**src/rtl/dist_map_builder.sv**
```systemverilog
// Sweeps the tile grid once per start request and writes one distance/marker
// cell per tile into the back bank of a double-buffered distance RAM.
module dist_map_builder #(
    parameter int MAP_W      = 40,
    parameter int MAP_H      = 30,
    parameter int X_W        = 6,
    parameter int Y_W        = 5,
    parameter int NUM_GHOSTS = 2,
    parameter int D_W        = 8,
    parameter int TILE_W     = 4,
    parameter int WALL_CODE  = 1
) (
    input  logic                       CLOCK_50,
    input  logic                       reset,
    input  logic                       start,
    input  logic                       mode,
    input  logic [X_W-1:0]             pacman_x,
    input  logic [Y_W-1:0]             pacman_y,
    input  logic [X_W-1:0]             target_x,
    input  logic [Y_W-1:0]             target_y,
    input  logic [NUM_GHOSTS*X_W-1:0]  ghost_x,
    input  logic [NUM_GHOSTS*Y_W-1:0]  ghost_y,
    input  logic [NUM_GHOSTS*X_W-1:0]  prev_ghost_x,
    input  logic [NUM_GHOSTS*Y_W-1:0]  prev_ghost_y,
    output logic [X_W-1:0]             map_rd_x,
    output logic [Y_W-1:0]             map_rd_y,
    input  logic [TILE_W-1:0]          map_tile,
    output logic                       wr_en,
    output logic                       wr_bank,
    output logic [X_W-1:0]             wr_x,
    output logic [Y_W-1:0]             wr_y,
    output logic [D_W-1:0]             wr_data,
    output logic                       rd_bank,
    output logic                       busy,
    output logic                       done,
    output logic                       valid
);

    localparam logic [1:0] ST_IDLE  = 2'd0;
    localparam logic [1:0] ST_FETCH = 2'd1;
    localparam logic [1:0] ST_EVAL  = 2'd2;

    localparam int SUM_W = ((X_W > Y_W) ? X_W : Y_W) + 1;
    localparam int CMP_W = (SUM_W > D_W) ? SUM_W : D_W;

    localparam logic [D_W-1:0]   CELL_WALL  = {D_W{1'b1}};
    localparam logic [D_W-1:0]   CELL_GHOST = D_W'((2**D_W) - 2);
    localparam logic [D_W-1:0]   CELL_PREV  = D_W'((2**D_W) - 3);
    localparam logic [D_W-1:0]   CELL_SAT   = D_W'((2**D_W) - 4);
    localparam logic [CMP_W-1:0] SAT_LIM    = CMP_W'((2**D_W) - 4);

    logic [1:0]                  state_reg;
    logic [X_W-1:0]              x_reg;
    logic [Y_W-1:0]              y_reg;
    logic [X_W-1:0]              ref_x_reg;
    logic [Y_W-1:0]              ref_y_reg;
    logic [NUM_GHOSTS*X_W-1:0]   snap_gx_reg;
    logic [NUM_GHOSTS*Y_W-1:0]   snap_gy_reg;
    logic [NUM_GHOSTS*X_W-1:0]   snap_pgx_reg;
    logic [NUM_GHOSTS*Y_W-1:0]   snap_pgy_reg;
    logic                        busy_reg;
    logic                        done_reg;
    logic                        valid_reg;
    logic                        rd_bank_reg;

    logic                        last_x;
    logic                        last_tile;
    logic [NUM_GHOSTS-1:0]       ghost_hit;
    logic [NUM_GHOSTS-1:0]       prev_hit;
    logic [X_W-1:0]              dx;
    logic [Y_W-1:0]              dy;
    logic [SUM_W-1:0]            dist_sum;
    logic                        dist_over;
    logic [D_W-1:0]              cell_value;

    assign last_x    = (x_reg == X_W'(MAP_W - 1));
    assign last_tile = last_x && (y_reg == Y_W'(MAP_H - 1));

    // Only the reference point picked by mode is kept; the other is never needed.
    always_ff @(posedge CLOCK_50 or posedge reset) begin
        if (reset) begin
            state_reg    <= ST_IDLE;
            x_reg        <= '0;
            y_reg        <= '0;
            ref_x_reg    <= '0;
            ref_y_reg    <= '0;
            snap_gx_reg  <= '0;
            snap_gy_reg  <= '0;
            snap_pgx_reg <= '0;
            snap_pgy_reg <= '0;
            busy_reg     <= 1'b0;
            done_reg     <= 1'b0;
            valid_reg    <= 1'b0;
            rd_bank_reg  <= 1'b0;
        end else begin
            done_reg <= 1'b0;
            case (state_reg)
                ST_IDLE: begin
                    if (start) begin
                        ref_x_reg    <= mode ? target_x : pacman_x;
                        ref_y_reg    <= mode ? target_y : pacman_y;
                        snap_gx_reg  <= ghost_x;
                        snap_gy_reg  <= ghost_y;
                        snap_pgx_reg <= prev_ghost_x;
                        snap_pgy_reg <= prev_ghost_y;
                        x_reg        <= '0;
                        y_reg        <= '0;
                        busy_reg     <= 1'b1;
                        state_reg    <= ST_FETCH;
                    end
                end
                ST_FETCH: begin
                    state_reg <= ST_EVAL;
                end
                ST_EVAL: begin
                    if (last_tile) begin
                        // Park the counters at the origin so no off-grid address is ever driven.
                        x_reg       <= '0;
                        y_reg       <= '0;
                        busy_reg    <= 1'b0;
                        done_reg    <= 1'b1;
                        valid_reg   <= 1'b1;
                        rd_bank_reg <= ~rd_bank_reg;
                        state_reg   <= ST_IDLE;
                    end else begin
                        if (last_x) begin
                            x_reg <= '0;
                            y_reg <= y_reg + 1'b1;
                        end else begin
                            x_reg <= x_reg + 1'b1;
                        end
                        state_reg <= ST_FETCH;
                    end
                end
                default: begin
                    state_reg <= ST_IDLE;
                end
            endcase
        end
    end

    for (genvar gi = 0; gi < NUM_GHOSTS; gi++) begin : g_match
        assign ghost_hit[gi] = (snap_gx_reg[gi*X_W +: X_W] == x_reg) &&
                               (snap_gy_reg[gi*Y_W +: Y_W] == y_reg);
        assign prev_hit[gi]  = (snap_pgx_reg[gi*X_W +: X_W] == x_reg) &&
                               (snap_pgy_reg[gi*Y_W +: Y_W] == y_reg);
    end

    // The sum is one bit wider than either axis so it cannot wrap before saturation.
    always_comb begin
        dx        = (ref_x_reg >= x_reg) ? (ref_x_reg - x_reg) : (x_reg - ref_x_reg);
        dy        = (ref_y_reg >= y_reg) ? (ref_y_reg - y_reg) : (y_reg - ref_y_reg);
        dist_sum  = SUM_W'(dx) + SUM_W'(dy);
        dist_over = (CMP_W'(dist_sum) > SAT_LIM);
    end

    always_comb begin
        cell_value = '0;
        if (map_tile == TILE_W'(WALL_CODE)) begin
            cell_value = CELL_WALL;
        end else if (|ghost_hit) begin
            cell_value = CELL_GHOST;
        end else if (|prev_hit) begin
            cell_value = CELL_PREV;
        end else if (dist_over) begin
            cell_value = CELL_SAT;
        end else begin
            cell_value = D_W'(dist_sum);
        end
    end

    assign map_rd_x = x_reg;
    assign map_rd_y = y_reg;
    assign wr_en    = (state_reg == ST_EVAL);
    assign wr_x     = x_reg;
    assign wr_y     = y_reg;
    assign wr_data  = wr_en ? cell_value : '0;
    assign wr_bank  = ~rd_bank_reg;
    assign rd_bank  = rd_bank_reg;
    assign busy     = busy_reg;
    assign done     = done_reg;
    assign valid    = valid_reg;

endmodule

```
**config.mk**
```make
export PLATFORM = ihp-sg13g2
export DESIGN_NAME = dist_map_builder
export DESIGN_NICKNAME = d
export VERILOG_FILES = /design/src/rtl/dist_map_builder.sv
export SDC_FILE = /design/constraint.sdc
export NUM_CORES = 1
export LEC_CHECK = 0
export BUFFER_PORTS_ARGS = -buffer_cell sg13g2_buf_1
export CAP_MARGIN = 20
export CORE_ASPECT_RATIO = 0.5
export CORE_MARGIN = 20
export CORE_UTILIZATION = 50
export CTS_BUF_LIST = sg13g2_buf_16
export CTS_CLUSTER_DIAMETER = 120
export DETAILED_ROUTE_END_ITERATION = 8
export GPL_ROUTABILITY_DRIVEN = 0
export GPL_TIMING_DRIVEN = 1
export PLACE_DENSITY = 0.77
export RECOVER_POWER = 50
export SYNTH_ARGS = -nofsm -noshare
export SYNTH_HDL_FRONTEND = slang
export SYNTH_SLANG_ARGS = --single-unit
export TNS_END_PERCENT = 20
```
**constraint.sdc**
```tcl
create_clock -name CLOCK_50 -period 2.3 [get_ports CLOCK_50]
set_clock_uncertainty 0.2 [all_clocks]
set_input_delay 0.46 -clock CLOCK_50 [delete_from_list [all_inputs] [get_ports CLOCK_50]]
set_output_delay 0.46 -clock CLOCK_50 [all_outputs]
set_load 0.02 [all_outputs]
```
; ---- After elaboration in Yosys (flattened, before gate mapping)
; Index checks and enable logic that the tools add are counted.
[totals]
wordCells = 77
regBits = 72
output_inout_bits = 36
input_bits = 74
[op_classes]
add_sub_neg = 7
muxes = 24
n_reduce_logical = 14
bitwise = 1
eq_ne = 16
magnitude_cmp = 2
[ops]
columns = cell, n
row1 = $mux 8, 4
row2 = $mux 6, 5
row3 = $mux 5, 5
row4 = $eq 6x6->1, 4
row5 = $eq 5x5->1, 4
row6 = $pmux 6 s2, 1
row7 = $sub 6x6->6, 2
row8 = $pmux 5 s2, 1
row9 = $sub 5x5->5, 2
row10 = $add 6x5->7, 1
row11 = $add 6x1->6 const B, 1
row12 = $eq 6x6->1 const B, 1
row13 = $ge 6x6->1, 1
row14 = $pmux 2 s3, 1
row15 = $reduce_and 2->1, 3
row16 = $reduce_and 3->1, 2
row17 = $add 5x1->5 const B, 1
row18 = $eq 5x5->1 const B, 1
row19 = $ge 5x5->1, 1
row20 = $logic_and 1x1->1, 5
row21 = $mux 1, 5
row22 = $eq 4x1->1 const B, 1
row23 = $reduce_or 2->1, 2
row24 = $ne 3x1->1 const B, 1
row25 = other kinds (9), 9

; ---- Depth between registers and ports, before layout
; Gate-level depths: netlist of run 1.
[logic_depth]
ltp_word = 7
ltp_mapped = 14
depth_no_buf = 11

; ---- Least setup slack after synthesis of run 1
; OpenSTA, ideal clock, no wires.
[synth_path]
path_kind = register to output
from = register x_reg[0] (netlist: map_rd_x[0])
to = output wr_data[5]
path_buffers = 3
slack_ns = -0.201
t_required_ns = 1.640
stages_incl_launch_ff = 15
arrival_ns = 1.841
cell_sequence = dfrbpq_1 buf_8 nand2b_2 a221oi_1 buf_2 o21ai_1 buf_4 or3_1 a221oi_1 a221oi_1 a22oi_1 o21ai_1 a21oi_2 a21o_1 nand4_1
[synth_between]
elab_chain_len = 7
word_cells_on_any_way = 19
classes_between = add/sub: 3 / order compare: 1 / eq/ne: 4 / mux: 5 / reduce/logical: 6
[synth_lines]
columns = item, line
row1 = "start, declared", 53  ; logic [X_W-1:0] x_reg;
row2 = "start signal, assigned", 130  ; x_reg <= x_reg + 1'b1;
row3 = "$sub 6x6->6, or another cell as far along", 151  ; dx = (ref_x_reg >= x_reg) ? (ref_x_reg - x_reg) : (x_reg - ref_x_reg);
row4 = $mux 6 / $logic_and 1x1->1 (equally long branches), "151, 145"
row5 = $add 6x5->7 / $reduce_or 2->1 (equally long branches), "153, 163"
row6 = $mux 8, 163  ; end else if (|prev_hit) begin
row7 = $mux 8 *, 161  ; end else if (|ghost_hit) begin
row8 = $mux 8 *, 159  ; if (map_tile == TILE_W'(WALL_CODE)) begin
row9 = $mux 8 *, 177  ; assign wr_data = wr_en ? cell_value : '0;
row10 = "end, declared", 32  ; output logic [D_W-1:0] wr_data,
; Mark *: on every way between the ends. The rest lies on a longest branch, timed or not.

; ---- Worst setup path in the final report of run 1
[layout_path]
from = register ref_x_reg[1]
to = output wr_data[2]
[layout_between]
elab_chain_len = 7
word_cells_on_any_way = 9
classes_between = add/sub: 3 / order compare: 1 / mux: 5
[layout_lines]
columns = item, line
row1 = "start, declared", 55  ; logic [X_W-1:0] ref_x_reg;
row2 = "start signal, assigned", 100  ; ref_x_reg <= mode ? target_x : pacman_x;
row3 = $sub 6x6->6 / $ge 6x6->1 (equally long branches), 151
row4 = $mux 6 *, 151
row5 = $add 6x5->7 *, 153  ; dist_sum = SUM_W'(dx) + SUM_W'(dy);
row6 = $mux 8 *, 163
row7 = $mux 8 *, 161
row8 = $mux 8 *, 159
row9 = $mux 8 *, 177
; Marks and branches as above.

==> impl_results.html, run 1 <==
<table>
<tr><th>Metric</th><th>Value</th></tr>
<tr><th colspan="2">Yosys</th></tr>
<tr><td>Post-synthesis share of cell area spent on xor and xnor gates</td><td>0.105</td></tr>
<tr><td>Post-synthesis cell area</td><td>8600 um^2</td></tr>
<tr><td>Number of warnings issued by yosys</td><td>1</td></tr>
<tr><td>Dominant cell type by area after synthesis</td><td>sg13g2_dfrbpq_1</td></tr>
<tr><td>Share of synthesized area spent on multiplexers</td><td>0.112</td></tr>
<tr><td>Dominant synthesized flop cell</td><td>sg13g2_dfrbpq_1</td></tr>
<tr><td>Post-synthesis average cell area</td><td>16.3 um^2</td></tr>
<tr><td>Post-synthesis compound-gate area fraction</td><td>0.115</td></tr>
<tr><td>Synth area leaders</td><td>sg13g2_dfrbpq_1 (41%), sg13g2_mux2_1 (11%), sg13g2_xnor2_1 (7.4%)</td></tr>
<tr><td>Flops &amp; latches, synth</td><td>72</td></tr>
<tr><td>Portion of synthesized cell area occupied by the leading cell type</td><td>0.410</td></tr>
<tr><td>Share of synthesized cell area in and, or, nand and nor gates</td><td>0.187</td></tr>
<tr><td>Leading cell types by count after synthesis</td><td>sg13g2_dfrbpq_1 (72), sg13g2_mux2_1 (53), sg13g2_xnor2_1 (44)</td></tr>
<tr><td>Most used standard cell by instance count after synthesis</td><td>sg13g2_dfrbpq_1</td></tr>
<tr><td>Synthesized instance count</td><td>529</td></tr>
<tr><td>Mapped Nets</td><td>603</td></tr>
<tr><td>Synth unique cells</td><td>36</td></tr>
<tr><td>Share of the yosys chip area belonging to registers</td><td>0.410</td></tr>
<tr><td>Main combinational cell family by area after synthesis</td><td>simple AND/OR/NAND/NOR gates</td></tr>
<tr><th colspan="2">Worst setup path</th></tr>
<tr><td>End of the worst register-to-register path</td><td>map_rd_y[4]</td></tr>
<tr><td>Crit. End Element</td><td>output port</td></tr>
<tr><td>CP Max Fanout</td><td>6</td></tr>
<tr><td>Critical path class</td><td>flop to output port</td></tr>
<tr><td>Startpoint of the worst register-to-register path</td><td>map_rd_x[0]</td></tr>
<tr><td>CP required</td><td>1.64 ns</td></tr>
<tr><td>R2R setup slack</td><td>0.31 ns</td></tr>
<tr><td>Worst Path Arrival</td><td>2.14 ns</td></tr>
<tr><td>CP startpoint kind</td><td>flop</td></tr>
<tr><td>R2R cell count</td><td>9</td></tr>
<tr><th colspan="2">Clock tree</th></tr>
<tr><td>Clock-pin slew on the worst setup and hold paths</td><td>0.02 ns</td></tr>
<tr><td>Clock buffer count from CTS</td><td>17</td></tr>
<tr><td>Clock latency reported for the late side of the worst-skew pair</td><td>0.21 ns</td></tr>
<tr><td>CTS tree</td><td>built</td></tr>
<tr><td>H-tree levels</td><td>4</td></tr>
<tr><td>Clock root buffer</td><td>sg13g2_buf_16</td></tr>
<tr><td>Clock sink count</td><td>72</td></tr>
<tr><td>Number of buffers between clock root and the deepest sink</td><td>2</td></tr>
<tr><th colspan="2">Layout</th></tr>
<tr><td>Antenna cells</td><td>0</td></tr>
<tr><td>Signed area change from the synthesized netlist to the final layout</td><td>27.6%</td></tr>
<tr><td>Share of cells above drive strength 1</td><td>0.0786</td></tr>
<tr><td>Net total in the final layout</td><td>844</td></tr>
<tr><td>Count of filler cells inserted in the layout</td><td>760</td></tr>
<tr><th colspan="2">Drt</th></tr>
<tr><td>Post-detailed-route via-to-cell ratio</td><td>5.77</td></tr>
<tr><td>First-pass detailed-route iteration total</td><td>4</td></tr>
<tr><td>Highest metal layer with signal wires</td><td>Metal4</td></tr>
<tr><td>Post-detailed-route wirelength per cell</td><td>25.1 um</td></tr>
<tr><td>Post-Route WL</td><td>19500 um</td></tr>
<tr><td>Post-detailed-route count of antenna-violating nets</td><td>0</td></tr>
<tr><td>Via count</td><td>4477</td></tr>
<tr><td>Routed length on Metal2</td><td>10800 um</td></tr>
<tr><td>Detailed router's first-iteration violation count</td><td>211</td></tr>
<tr><td>Total Metal4 wirelength after detailed routing</td><td>612 um</td></tr>
<tr><td>DRC violations left</td><td>0</td></tr>
<tr><td>Metal3 wire length</td><td>8090 um</td></tr>
<tr><th colspan="2">Timing</th></tr>
<tr><td>Worst hold margin</td><td>0.0919 ns</td></tr>
<tr><td>Final hold vios</td><td>0</td></tr>
<tr><td>Setup violations, final</td><td>7</td></tr>
<tr><td>Final critical-path setup slack</td><td>-0.501 ns</td></tr>
<tr><td>Post-route fraction of the period consumed by the critical path</td><td>1.22</td></tr>
<tr><td>Slew at the pin closest to its max-slew limit</td><td>0.261 ns</td></tr>
<tr><td>Post-route minimum period</td><td>2.80 ns</td></tr>
<tr><td>Headroom to the max-slew limit</td><td>0.896</td></tr>
<tr><td>Max-fanout violation count</td><td>1</td></tr>
<tr><td>Number of max-slew violations in the final report</td><td>0</td></tr>
<tr><td>Max Clock Freq</td><td>357 MHz</td></tr>
<tr><td>RSZ-0062 raised after global routing</td><td>true</td></tr>
<tr><th colspan="2">Power and ir drop</th></tr>
<tr><td>Peak VDD IR</td><td>4610 uV</td></tr>
<tr><td>Clock share of power</td><td>0.404</td></tr>
<tr><td>Combinational power share</td><td>0.123</td></tr>
<tr><td>Internal power contribution</td><td>0.00303 W</td></tr>
<tr><td>Sequential Power Share</td><td>0.472</td></tr>
<tr><td>Leak</td><td>394 nW</td></tr>
<tr><td>Power per standard cell area</td><td>339 nW/um^2</td></tr>
<tr><td>Sw power</td><td>0.000690 W</td></tr>
<tr><td>Switching power share of the total</td><td>0.186</td></tr>
<tr><th colspan="2">Place</th></tr>
<tr><td>Worst setup slack after placement</td><td>-0.263 ns</td></tr>
<tr><td>DP Wirelength</td><td>15600 um</td></tr>
<tr><td>Count of port buffers added during placement</td><td>109</td></tr>
<tr><th colspan="2">GRT</th></tr>
<tr><td>Combined global-route utilization of all metal layers</td><td>0.0862</td></tr>
<tr><td>Pin count of the biggest net entering global routing</td><td>17</td></tr>
<tr><td>First-pass GRT wire length</td><td>29900 um</td></tr>
<tr><td>Via count of the first global-routing pass</td><td>4504</td></tr>
<tr><td>Gr ovfl total</td><td>0</td></tr>
<tr><td>Initial antenna violation count</td><td>0</td></tr>
<tr><th colspan="2">Die</th></tr>
<tr><td>DIE HEIGHT</td><td>133 um</td></tr>
<tr><td>Overall die width</td><td>225 um</td></tr>
<tr><td>Initial Utilization</td><td>0.535</td></tr>
<tr><td>Die ar.</td><td>29900 um^2</td></tr>
<tr><td>Well tap count</td><td>0</td></tr>
<tr><td>Number of standard-cell rows in the floorplan</td><td>23</td></tr>
<tr><td>Boundary pin count</td><td>110</td></tr>
<tr><td>Core Footprint</td><td>16100 um^2</td></tr>
<tr><th colspan="2">Worst hold path</th></tr>
<tr><td>Worst-case hold path end point</td><td>valid</td></tr>
<tr><td>Hold Path Depth</td><td>1</td></tr>
<tr><td>Startpoint of the most critical hold path</td><td>valid</td></tr>
<tr><td>Worst min path class</td><td>flop to flop</td></tr>
<tr><th colspan="2">Job</th></tr>
<tr><td>Max-cap violation count</td><td>0</td></tr>
<tr><th colspan="2">Run status</th></tr>
<tr><td>Result of the run</td><td>complete, but fails checks</td></tr>
<tr><td>Violated checks</td><td>max-fanout violations, negative setup slack</td></tr>
</table>
## worst max path at each step
stage                       from          to  slack [ns]  depth (start not counted)
global route        ref_x_reg[1]  wr_data[5]       -0.64                         14
CTS                 ref_x_reg[0]  wr_data[5]       -0.45                         14
detailed placement  ref_x_reg[1]  wr_data[5]       -0.26                         14
floorplan            map_rd_y[1]  wr_data[4]       -0.19                         12
global placement    ref_x_reg[1]  wr_data[5]       -0.16                         14
finish              ref_x_reg[1]  wr_data[2]       -0.50                         16
## through the flow
stage	total power, W	instances	utilization	setup TNS [ns]	instance area [um^2]
after floorplan	0.00205	529	-	-0.650	8600
after global placement	0.00218	743	0.624	-0.600	10000
after detailed placement	0.00219	743	0.624	-1.17	10000
after CTS	0.00372	770	0.679	-2.43	10900
after global routing	0.00382	776	0.683	-3.84	11000
final	0.00372	776	0.683	-2.66	11000
## kinds of logic after synthesis
kind of cell / Yosys count
buffers and inverters: 70
XOR/XNOR: 62
multiplexers: 53
flip-flops: 72
AND/OR/NAND/NOR: 174
AO/OA/AOI/OAI: 98
## power by group through the flow
stage	Clock, W	Sequential, W	Combinational (W)
2_1_floorplan	0	0.00176	0.000283
3_3_place_gp	0	0.00176	0.000417
3_5_place_dp	0	0.00177	0.000429
4_1_cts	0.00152	0.00176	0.000449
5_1_grt	0.00156	0.00176	0.000502
6_report	0.00150	0.00176	0.000459
## routing by layer
metal,up-vias,GRT usage
Metal5,-,0
Metal4,0,0
Metal3,125,0.130
Metal2,2004,0.227
Metal1,2348,-
## cell type report
class	instances	area (um^2)	area share
clock inverters	8	43.5	0.00397
repair buffers	271	2010	0.183
inverters	21	114	0.0104
multi-input cells	387	4510	0.411
flip-flops and latches	72	3530	0.322
clock buffers	17	771	0.0703
## cell usage in the layout (no fill, tap or decap), types with 2 or more instances in the layout
cell type	count
sg13g2_a221oi_1	7
sg13g2_nand3b_1	2
sg13g2_nor4_1	8
sg13g2_nand2_1	30
sg13g2_nand2b_1	14
sg13g2_and2_1	11
sg13g2_nor2b_1	16
sg13g2_or3_1	3
sg13g2_inv_1	29
sg13g2_nand4_1	15
sg13g2_xor2_1	18
sg13g2_buf_1	250
sg13g2_dfrbpq_1	71
sg13g2_and3_1	3
sg13g2_nor3_2	2
sg13g2_nand3_1	10
sg13g2_nand2_2	2
sg13g2_or2_1	2
sg13g2_nor2_1	30
sg13g2_a21oi_1	27
sg13g2_o21ai_1	39
sg13g2_nor2_2	2
sg13g2_a21o_1	10
sg13g2_mux2_1	53
sg13g2_nor3_1	13
sg13g2_buf_16	17
sg13g2_nand2b_2	7
sg13g2_a21oi_2	6
sg13g2_buf_2	20
sg13g2_a22oi_1	8
sg13g2_xnor2_1	44
## critical path: stages (launching register included)
cell,delay (ns)
sg13g2_dfrbpq_2,0.19
sg13g2_nand2b_2,0.11
sg13g2_a221oi_1,0.21
sg13g2_o21ai_1,0.11
sg13g2_buf_2,0.11
sg13g2_or3_1,0.17
sg13g2_a221oi_1,0.15
sg13g2_a221oi_1,0.14
sg13g2_buf_2,0.12
sg13g2_buf_1,0.06
sg13g2_buf_1,0.06
sg13g2_nand2_1,0.04
sg13g2_nand2_2,0.06
sg13g2_buf_1,0.08
sg13g2_xnor2_1,0.09
sg13g2_o21ai_1,0.10
sg13g2_buf_2,0.13
## timing repair
action / CTS / global route
setup endpoints to repair: 8 / 8
gates resized for setup: 18 / 7
pin swaps: 5 / 12
setup buffers: 2 / 6
hold buffers: 0 / 0
Note: power is estimated with default switching activity, not from simulation.
==> inputs of run 2 (changes only) <==
Settings changed: PLACE_DENSITY 0.77 to 0.74.
Clock period 2.3 ns to 3.6 ns, I/O delays scaled along.
==> impl_results.html, run 2 (synthesis gave the netlist of run 1 again) <==
<table>
<tr><th>Metric</th><th>Value</th></tr>
<tr><th colspan="2">Run status</th></tr>
<tr><td>Result of the run</td><td>complete, but fails checks (unchanged)</td></tr>
<tr><td>Violated checks</td><td>max-fanout violations (was max-fanout violations, negative setup slack)</td></tr>
<tr><th colspan="2">Worst setup path</th></tr>
<tr><td>CP startpoint kind</td><td>flop (unchanged)</td></tr>
<tr><td>CP Max Fanout</td><td>8 (was 6)</td></tr>
<tr><td>Startpoint of the worst register-to-register path</td><td>map_rd_x[1] (was map_rd_x[0])</td></tr>
<tr><td>Critical path class</td><td>flop to output port (unchanged)</td></tr>
<tr><td>Crit. End Element</td><td>output port (unchanged)</td></tr>
<tr><td>Worst setup startpoint</td><td>map_rd_x[1] (was ref_x_reg[1])</td></tr>
<tr><td>Worst Path Arrival</td><td>2.44 ns (was 2.14 ns)</td></tr>
<tr><td>CP required</td><td>2.68 ns (was 1.64 ns)</td></tr>
<tr><th colspan="2">Layout</th></tr>
<tr><td>Signed area change from the synthesized netlist to the final layout</td><td>16.5% (was 27.6%)</td></tr>
<tr><td>Share of cells above drive strength 1</td><td>0.0442 (was 0.0786)</td></tr>
<tr><td>Count of filler cells inserted in the layout</td><td>837 (was 760)</td></tr>
<tr><td>Antenna cells</td><td>0 (unchanged)</td></tr>
<tr><td>Net total in the final layout</td><td>724 (was 844)</td></tr>
<tr><td>Most frequent cells in the layout</td><td>sg13g2_buf_1 (151), sg13g2_dfrbpq_1 (72), sg13g2_mux2_1 (53) (was sg13g2_buf_1 (250), sg13g2_dfrbpq_1 (71), sg13g2_mux2_1 (53))</td></tr>
<tr><td>Most common cell after layout, fill and taps aside</td><td>sg13g2_buf_1 (unchanged)</td></tr>
<tr><th colspan="2">Clock tree</th></tr>
<tr><td>Number of buffers between clock root and the deepest sink</td><td>2 (unchanged)</td></tr>
<tr><td>Clock root buffer</td><td>sg13g2_buf_16 (unchanged)</td></tr>
<tr><td>Post-CTS setup-driven buffer insertion count</td><td>0 (was 2)</td></tr>
<tr><td>CTS tree</td><td>built (unchanged)</td></tr>
<tr><td>Clock sink count</td><td>72 (unchanged)</td></tr>
<tr><td>Post-CTS Hold Buffers</td><td>0 (unchanged)</td></tr>
<tr><td>Clock latency reported for the late side of the worst-skew pair</td><td>0.21 ns (about the same)</td></tr>
<tr><td>Resized Gates After CTS</td><td>0 (was 18)</td></tr>
<tr><td>H-tree levels</td><td>4 (unchanged)</td></tr>
<tr><td>Clock-pin slew on the worst setup and hold paths</td><td>0.02 ns (about the same)</td></tr>
<tr><td>Clock buffer count from CTS</td><td>17 (unchanged)</td></tr>
<tr><th colspan="2">Timing</th></tr>
<tr><td>Post-route fraction of the period consumed by the critical path</td><td>0.934</td></tr>
<tr><td>Number of max-slew violations in the final report</td><td>0 (unchanged)</td></tr>
<tr><td>Max-fanout violation count</td><td>1 (unchanged)</td></tr>
<tr><td>Final hold vios</td><td>0 (unchanged)</td></tr>
<tr><td>Slew at the pin closest to its max-slew limit</td><td>0.365 ns (was 0.261 ns)</td></tr>
<tr><td>RSZ-0062 raised after global routing</td><td>false (was true)</td></tr>
<tr><td>Post-route minimum period</td><td>3.36 ns</td></tr>
<tr><td>Worst hold margin</td><td>0.0868 ns (was 0.0919 ns)</td></tr>
<tr><td>Setup TNS Final</td><td>0 ns (was -2.66 ns)</td></tr>
<tr><td>Headroom to the max-slew limit</td><td>0.854 (was 0.896)</td></tr>
<tr><td>Max Clock Freq</td><td>297 MHz</td></tr>
<tr><td>Setup violations, final</td><td>0 (was 7)</td></tr>
<tr><th colspan="2">Place</th></tr>
<tr><td>DP Wirelength</td><td>14400 um (was 15600 um)</td></tr>
<tr><td>Count of port buffers added during placement</td><td>109 (unchanged)</td></tr>
<tr><th colspan="2">Die</th></tr>
<tr><td>Number of standard-cell rows in the floorplan</td><td>23 (unchanged)</td></tr>
<tr><td>Boundary pin count</td><td>110 (unchanged)</td></tr>
<tr><td>Well tap count</td><td>0 (unchanged)</td></tr>
<tr><td>Overall die width</td><td>225 um (unchanged)</td></tr>
<tr><td>Core Footprint</td><td>16100 um^2 (unchanged)</td></tr>
<tr><td>DIE HEIGHT</td><td>133 um (unchanged)</td></tr>
<tr><td>Die ar.</td><td>29900 um^2 (unchanged)</td></tr>
<tr><td>Initial Utilization</td><td>0.535 (unchanged)</td></tr>
<tr><th colspan="2">Power and ir drop</th></tr>
<tr><td>Peak VDD IR</td><td>2470 uV (was 4610 uV)</td></tr>
<tr><td>Power per standard cell area</td><td>233 nW/um^2 (was 339 nW/um^2)</td></tr>
<tr><td>Leak</td><td>439 nW (was 394 nW)</td></tr>
<tr><th colspan="2">Drt</th></tr>
<tr><td>Via count</td><td>4012 (was 4477)</td></tr>
<tr><td>First-pass detailed-route iteration total</td><td>4 (unchanged)</td></tr>
<tr><td>DRC violations left</td><td>0 (unchanged)</td></tr>
<tr><td>Post-detailed-route count of antenna-violating nets</td><td>0 (unchanged)</td></tr>
<tr><td>Post-detailed-route wirelength per cell</td><td>27.7 um (was 25.1 um)</td></tr>
<tr><td>Metal3 wire length</td><td>7670 um (was 8090 um)</td></tr>
<tr><td>Total Metal4 wirelength after detailed routing</td><td>369 um (was 612 um)</td></tr>
<tr><td>Post-Route WL</td><td>18200 um (was 19500 um)</td></tr>
<tr><td>Detailed router's first-iteration violation count</td><td>179 (was 211)</td></tr>
<tr><td>Highest metal layer with signal wires</td><td>Metal4 (unchanged)</td></tr>
<tr><td>Routed length on Metal2</td><td>10200 um (was 10800 um)</td></tr>
<tr><td>Post-detailed-route via-to-cell ratio</td><td>6.12 (was 5.77)</td></tr>
<tr><th colspan="2">Job</th></tr>
<tr><td>Max-cap violation count</td><td>0 (unchanged)</td></tr>
<tr><th colspan="2">GRT</th></tr>
<tr><td>Combined global-route utilization of all metal layers</td><td>0.0808 (was 0.0862)</td></tr>
<tr><td>Via count of the first global-routing pass</td><td>4108 (was 4504)</td></tr>
<tr><td>Initial antenna violation count</td><td>0 (unchanged)</td></tr>
<tr><td>Pin count of the biggest net entering global routing</td><td>17 (unchanged)</td></tr>
<tr><td>Gr ovfl total</td><td>0 (unchanged)</td></tr>
<tr><td>First-pass GRT wire length</td><td>27700 um (was 29900 um)</td></tr>
<tr><th colspan="2">Worst hold path</th></tr>
<tr><td>Worst min path class</td><td>flop to flop (unchanged)</td></tr>
<tr><td>Startpoint of the most critical hold path</td><td>rd_bank (was valid)</td></tr>
</table>
==> run 2: final cells by class <==
class                           instances  area (um^2)  share of cell area
Clock buffer                           17          771              0.0770
Multi-Input combinational cell        387         4460               0.445
Timing Repair Buffer                  151         1100               0.109
Sequential cell                        72         3530               0.352
Inverter                               21          114              0.0114
Clock inverter                          8         43.5             0.00435
==> run 2: final timing paths <==
path                                   to  slack (ns)  cells past startpoint
max                            wr_data[5]        0.24                     12
min                               rd_bank        0.09                      1
max reg2reg                   map_rd_y[3]        1.77                      8
min reg2reg                       rd_bank        0.09                      1
max in group asynchronous    ref_x_reg[1]        1.85                      5
min in group asynchronous  snap_gx_reg[8]        0.60                      2
==> run 2: metrics by stage <==
stage / setup slack, ns / power (W) / instance area [um^2] / util / instances
2_1_floorplan: 0.839 / 0.00131 / 8600 / - / 529
3_3_place_gp: 0.579 / 0.00136 / 9200 / 0.572 / 631
3_5_place_dp: 0.471 / 0.00137 / 9200 / 0.572 / 631
4_1_cts: 0.231 / 0.00234 / 10000 / 0.623 / 656
5_1_grt: 0.0282 / 0.00240 / 10000 / 0.623 / 656
6_report: 0.237 / 0.00233 / 10000 / 0.623 / 656
==> run 2: critical path, stage by stage (launching register included) <==
cell             delay, ns
sg13g2_dfrbpq_1       0.27
sg13g2_nand2b_2       0.11
sg13g2_a221oi_1       0.31
sg13g2_o21ai_1        0.31
sg13g2_or3_1          0.22
sg13g2_a221oi_1       0.16
sg13g2_a221oi_1       0.16
sg13g2_a22oi_1        0.14
sg13g2_o21ai_1        0.10
sg13g2_a21oi_2        0.12
sg13g2_a21o_1         0.10
sg13g2_nand4_1        0.10
sg13g2_buf_1          0.14
==> run 2: routing by layer <==
metal / up-vias / GRT usage
Metal1: 2107 / -
Metal2: 1817 / 0.209
Metal3: 88 / 0.124
Metal4: 0 / 0.000298
Metal5: - / 0
==> run 2: where the power goes <==
group | switching, W | internal [W]
logic | 0.000134 | 0.000108
clock network | 0.000282 | 0.000686
registers | 0.0000178 | 0.00111
==> inputs of run 3 (changes only) <==
Settings changed: CORE_UTILIZATION 50 to 45, HOLD_SLACK_MARGIN from default to 0.12, MAX_ROUTING_LAYER from default to Metal4, PLACE_DENSITY 0.74 to 0.68.
==> impl_results.html, run 3 (synthesis gave the netlist of run 1 again) <==
<table>
<tr><th>Metric</th><th>Value</th></tr>
<tr><th colspan="2">Drt</th></tr>
<tr><td>Post-Route WL</td><td>17300 um (was 18200 um)</td></tr>
<tr><td>Post-detailed-route count of antenna-violating nets</td><td>0 (unchanged)</td></tr>
<tr><td>Post-detailed-route wirelength per cell</td><td>26.0 um (was 27.7 um)</td></tr>
<tr><td>Detailed router's first-iteration violation count</td><td>191 (was 179)</td></tr>
<tr><td>Via count</td><td>3937 (was 4012)</td></tr>
<tr><td>Post-detailed-route via-to-cell ratio</td><td>5.94 (was 6.12)</td></tr>
<tr><td>DRC violations left</td><td>0 (unchanged)</td></tr>
<tr><td>First-pass detailed-route iteration total</td><td>4 (unchanged)</td></tr>
<tr><th colspan="2">Timing</th></tr>
<tr><td>Final hold vios</td><td>0 (unchanged)</td></tr>
<tr><td>RSZ-0062 raised after global routing</td><td>false (unchanged)</td></tr>
<tr><td>Setup TNS Final</td><td>0 ns (unchanged)</td></tr>
<tr><td>Max-fanout violation count</td><td>1 (unchanged)</td></tr>
<tr><td>Number of max-slew violations in the final report</td><td>0 (unchanged)</td></tr>
<tr><td>Setup violations, final</td><td>0 (unchanged)</td></tr>
<tr><td>Headroom to the max-slew limit</td><td>0.861 (was 0.854)</td></tr>
<tr><td>Post-route fraction of the period consumed by the critical path</td><td>0.919 (was 0.934)</td></tr>
<tr><td>Post-route minimum period</td><td>3.31 ns (was 3.36 ns)</td></tr>
<tr><td>Slew at the pin closest to its max-slew limit</td><td>0.350 ns (was 0.365 ns)</td></tr>
<tr><td>Max Clock Freq</td><td>302 MHz (was 297 MHz)</td></tr>
<tr><th colspan="2">Worst setup path</th></tr>
<tr><td>Worst Path Arrival</td><td>2.39 ns (was 2.44 ns)</td></tr>
<tr><td>R2R setup slack</td><td>1.56 ns (was 1.77 ns)</td></tr>
<tr><td>CP Max Fanout</td><td>8 (unchanged)</td></tr>
<tr><td>Startpoint of the worst register-to-register path</td><td>map_rd_x[0] (was map_rd_x[1])</td></tr>
<tr><td>End of the worst register-to-register path</td><td>map_rd_y[4] (was map_rd_y[3])</td></tr>
<tr><td>CP startpoint kind</td><td>flop (unchanged)</td></tr>
<tr><td>Critical path class</td><td>flop to output port (unchanged)</td></tr>
<tr><td>R2R cell count</td><td>10 (was 8)</td></tr>
<tr><td>CP required</td><td>2.68 ns (about the same)</td></tr>
<tr><td>Crit. End Element</td><td>output port (unchanged)</td></tr>
<tr><th colspan="2">Layout</th></tr>
<tr><td>Antenna cells</td><td>0 (unchanged)</td></tr>
<tr><td>Most common cell after layout, fill and taps aside</td><td>sg13g2_buf_1 (unchanged)</td></tr>
<tr><td>Storage element area</td><td>3530 um^2 (unchanged)</td></tr>
<tr><td>Count of filler cells inserted in the layout</td><td>1015 (was 837)</td></tr>
<tr><td>Area taken by multi-input logic gates</td><td>4460 um^2 (unchanged)</td></tr>
<tr><td>Share of the core filled with cells</td><td>0.548 (was 0.623)</td></tr>
<tr><td>Share of cells above drive strength 1</td><td>0.0452 (was 0.0442)</td></tr>
<tr><td>Net total in the final layout</td><td>731 (was 724)</td></tr>
<tr><td>Signed area change from the synthesized netlist to the final layout</td><td>17.5% (was 16.5%)</td></tr>
<tr><td>Post-route non-filler standard cell count</td><td>663 (was 656)</td></tr>
<tr><td>Most frequent cells in the layout</td><td>sg13g2_buf_1 (154), sg13g2_dfrbpq_1 (72), sg13g2_mux2_1 (53) (was sg13g2_buf_1 (151), sg13g2_dfrbpq_1 (72), sg13g2_mux2_1 (53))</td></tr>
<tr><th colspan="2">GRT</th></tr>
<tr><td>First-pass GRT wire length</td><td>26800 um (was 27700 um)</td></tr>
<tr><td>Gr ovfl total</td><td>0 (unchanged)</td></tr>
<tr><td>Combined global-route utilization of all metal layers</td><td>0.0978 (was 0.0808)</td></tr>
<tr><td>Pin count of the biggest net entering global routing</td><td>17 (unchanged)</td></tr>
<tr><td>Via count of the first global-routing pass</td><td>4192 (was 4108)</td></tr>
<tr><td>Initial antenna violation count</td><td>0 (unchanged)</td></tr>
<tr><th colspan="2">Run status</th></tr>
<tr><td>Violated checks</td><td>max-fanout violations (unchanged)</td></tr>
<tr><td>Result of the run</td><td>complete, but fails checks (unchanged)</td></tr>
<tr><th colspan="2">Die</th></tr>
<tr><td>Overall die width</td><td>235 um (was 225 um)</td></tr>
<tr><td>Well tap count</td><td>0 (unchanged)</td></tr>
<tr><td>Number of standard-cell rows in the floorplan</td><td>25 (was 23)</td></tr>
<tr><td>Boundary pin count</td><td>110 (unchanged)</td></tr>
<tr><td>Die ar.</td><td>32400 um^2 (was 29900 um^2)</td></tr>
<tr><td>Core Footprint</td><td>18400 um^2 (was 16100 um^2)</td></tr>
<tr><td>Initial Utilization</td><td>0.467 (was 0.535)</td></tr>
<tr><td>DIE HEIGHT</td><td>138 um (was 133 um)</td></tr>
<tr><th colspan="2">Clock tree</th></tr>
<tr><td>Resized Gates After CTS</td><td>0 (unchanged)</td></tr>
<tr><td>CTS tree</td><td>built (unchanged)</td></tr>
<tr><td>Clock-pin slew on the worst setup and hold paths</td><td>0.02 ns (about the same)</td></tr>
<tr><td>H-tree levels</td><td>4 (unchanged)</td></tr>
<tr><td>Clock latency reported for the late side of the worst-skew pair</td><td>0.21 ns (about the same)</td></tr>
<tr><td>Clock root buffer</td><td>sg13g2_buf_16 (unchanged)</td></tr>
<tr><td>Number of buffers between clock root and the deepest sink</td><td>2 (unchanged)</td></tr>
<tr><td>Clock sink count</td><td>72 (unchanged)</td></tr>
<tr><td>Clock buffer count from CTS</td><td>17 (unchanged)</td></tr>
<tr><th colspan="2">Worst hold path</th></tr>
<tr><td>Worst min path class</td><td>flop to flop (unchanged)</td></tr>
<tr><td>Hold Path Depth</td><td>1 (unchanged)</td></tr>
<tr><td>Startpoint of the most critical hold path</td><td>state_reg[1] (was rd_bank)</td></tr>
<tr><td>Worst-case hold path end point</td><td>state_reg[1] (was rd_bank)</td></tr>
<tr><th colspan="2">Job</th></tr>
<tr><td>Max-cap violation count</td><td>0 (unchanged)</td></tr>
<tr><th colspan="2">Place</th></tr>
<tr><td>DP Cell Count</td><td>633 (was 631)</td></tr>
<tr><td>Count of port buffers added during placement</td><td>109 (unchanged)</td></tr>
<tr><td>DP Wirelength</td><td>14200 um (was 14400 um)</td></tr>
<tr><th colspan="2">Power and ir drop</th></tr>
<tr><td>Peak VDD IR</td><td>6220 uV (was 2470 uV)</td></tr>
<tr><td>Leak</td><td>581 nW (was 439 nW)</td></tr>
<tr><td>Power per standard cell area</td><td>230 nW/um^2 (was 233 nW/um^2)</td></tr>
</table>
[run 3: power by group]
part	total, W	internal (W)	switching [W]
Clock	0.000959	0.000687	0.000272
Combinational	0.000240	0.000110	0.000130
Sequential	0.00112	0.00111	0.0000173
[run 3: worst max-delay path, stage by stage (launching register included)]
cell	delay [ns]
sg13g2_dfrbpq_1	0.29
sg13g2_nand2b_2	0.13
sg13g2_a221oi_1	0.33
sg13g2_o21ai_1	0.13
sg13g2_buf_4	0.11
sg13g2_nor3_2	0.14
sg13g2_nor3_1	0.07
sg13g2_a221oi_1	0.23
sg13g2_a22oi_1	0.15
sg13g2_o21ai_1	0.14
sg13g2_a21oi_2	0.11
sg13g2_xnor2_1	0.11
sg13g2_o21ai_1	0.08
sg13g2_buf_1	0.14
[run 3: area by class of cell]
| type | count | area share |
|---|---|---|
| clock buffer | 17 | 0.0764 |
| clock inverter | 8 | 0.00431 |
| inverter | 21 | 0.0113 |
| multi-input combinational | 387 | 0.442 |
| sequential | 72 | 0.349 |
| timing repair buffer | 158 | 0.117 |
[run 3: worst max-delay path by stage]
| stage | startpoint | to | slack, ns | cells past startpoint |
|---|---|---|---|---|
| final | map_rd_x[1] | wr_data[4] | 0.29 | 13 |
| after global routing | map_rd_x[1] | wr_data[4] | 0.11 | 13 |
| after CTS | map_rd_x[1] | wr_data[4] | 0.17 | 12 |
| after detailed placement | map_rd_x[1] | wr_data[4] | 0.41 | 12 |
| after global placement | map_rd_x[1] | wr_data[5] | 0.51 | 12 |
| after floorplan | map_rd_x[0] | wr_data[5] | 0.84 | 14 |
[run 3: what timing repair did]
| item | 4_1_cts | 5_1_grt |
|---|---|---|
| hold endpoints to repair | 3 | 0 |
| setup buffers | 0 | 2 |
| endpoints found under the setup margin | 0 | 1 |
| hold buffers | 3 | 0 |
[run 3: stage by stage]
step	instance area [um^2]	worst slack, ns	power (W)	hold WS, ns
2_1_floorplan	8600	0.839	0.00131	0.0857
3_3_place_gp	9210	0.514	0.00136	0.0747
5_1_grt	10100	0.106	0.00238	0.131
6_report	10100	0.292	0.00232	0.123
4_1_cts	10100	0.171	0.00233	0.122
3_5_place_dp	9210	0.406	0.00137	0.0764
[run 3: per-layer routing]
metal | up-vias | wire length, um | GRT usage | part of all wire
Metal1 | 2123 | - | - | -
Metal4 | 0 | 189 | 0 | 0.011
Metal3 | 46 | 7400 | 0.115 | 0.43
Metal5 | - | 0 | - | 0
Metal2 | 1768 | 9680 | 0.174 | 0.56
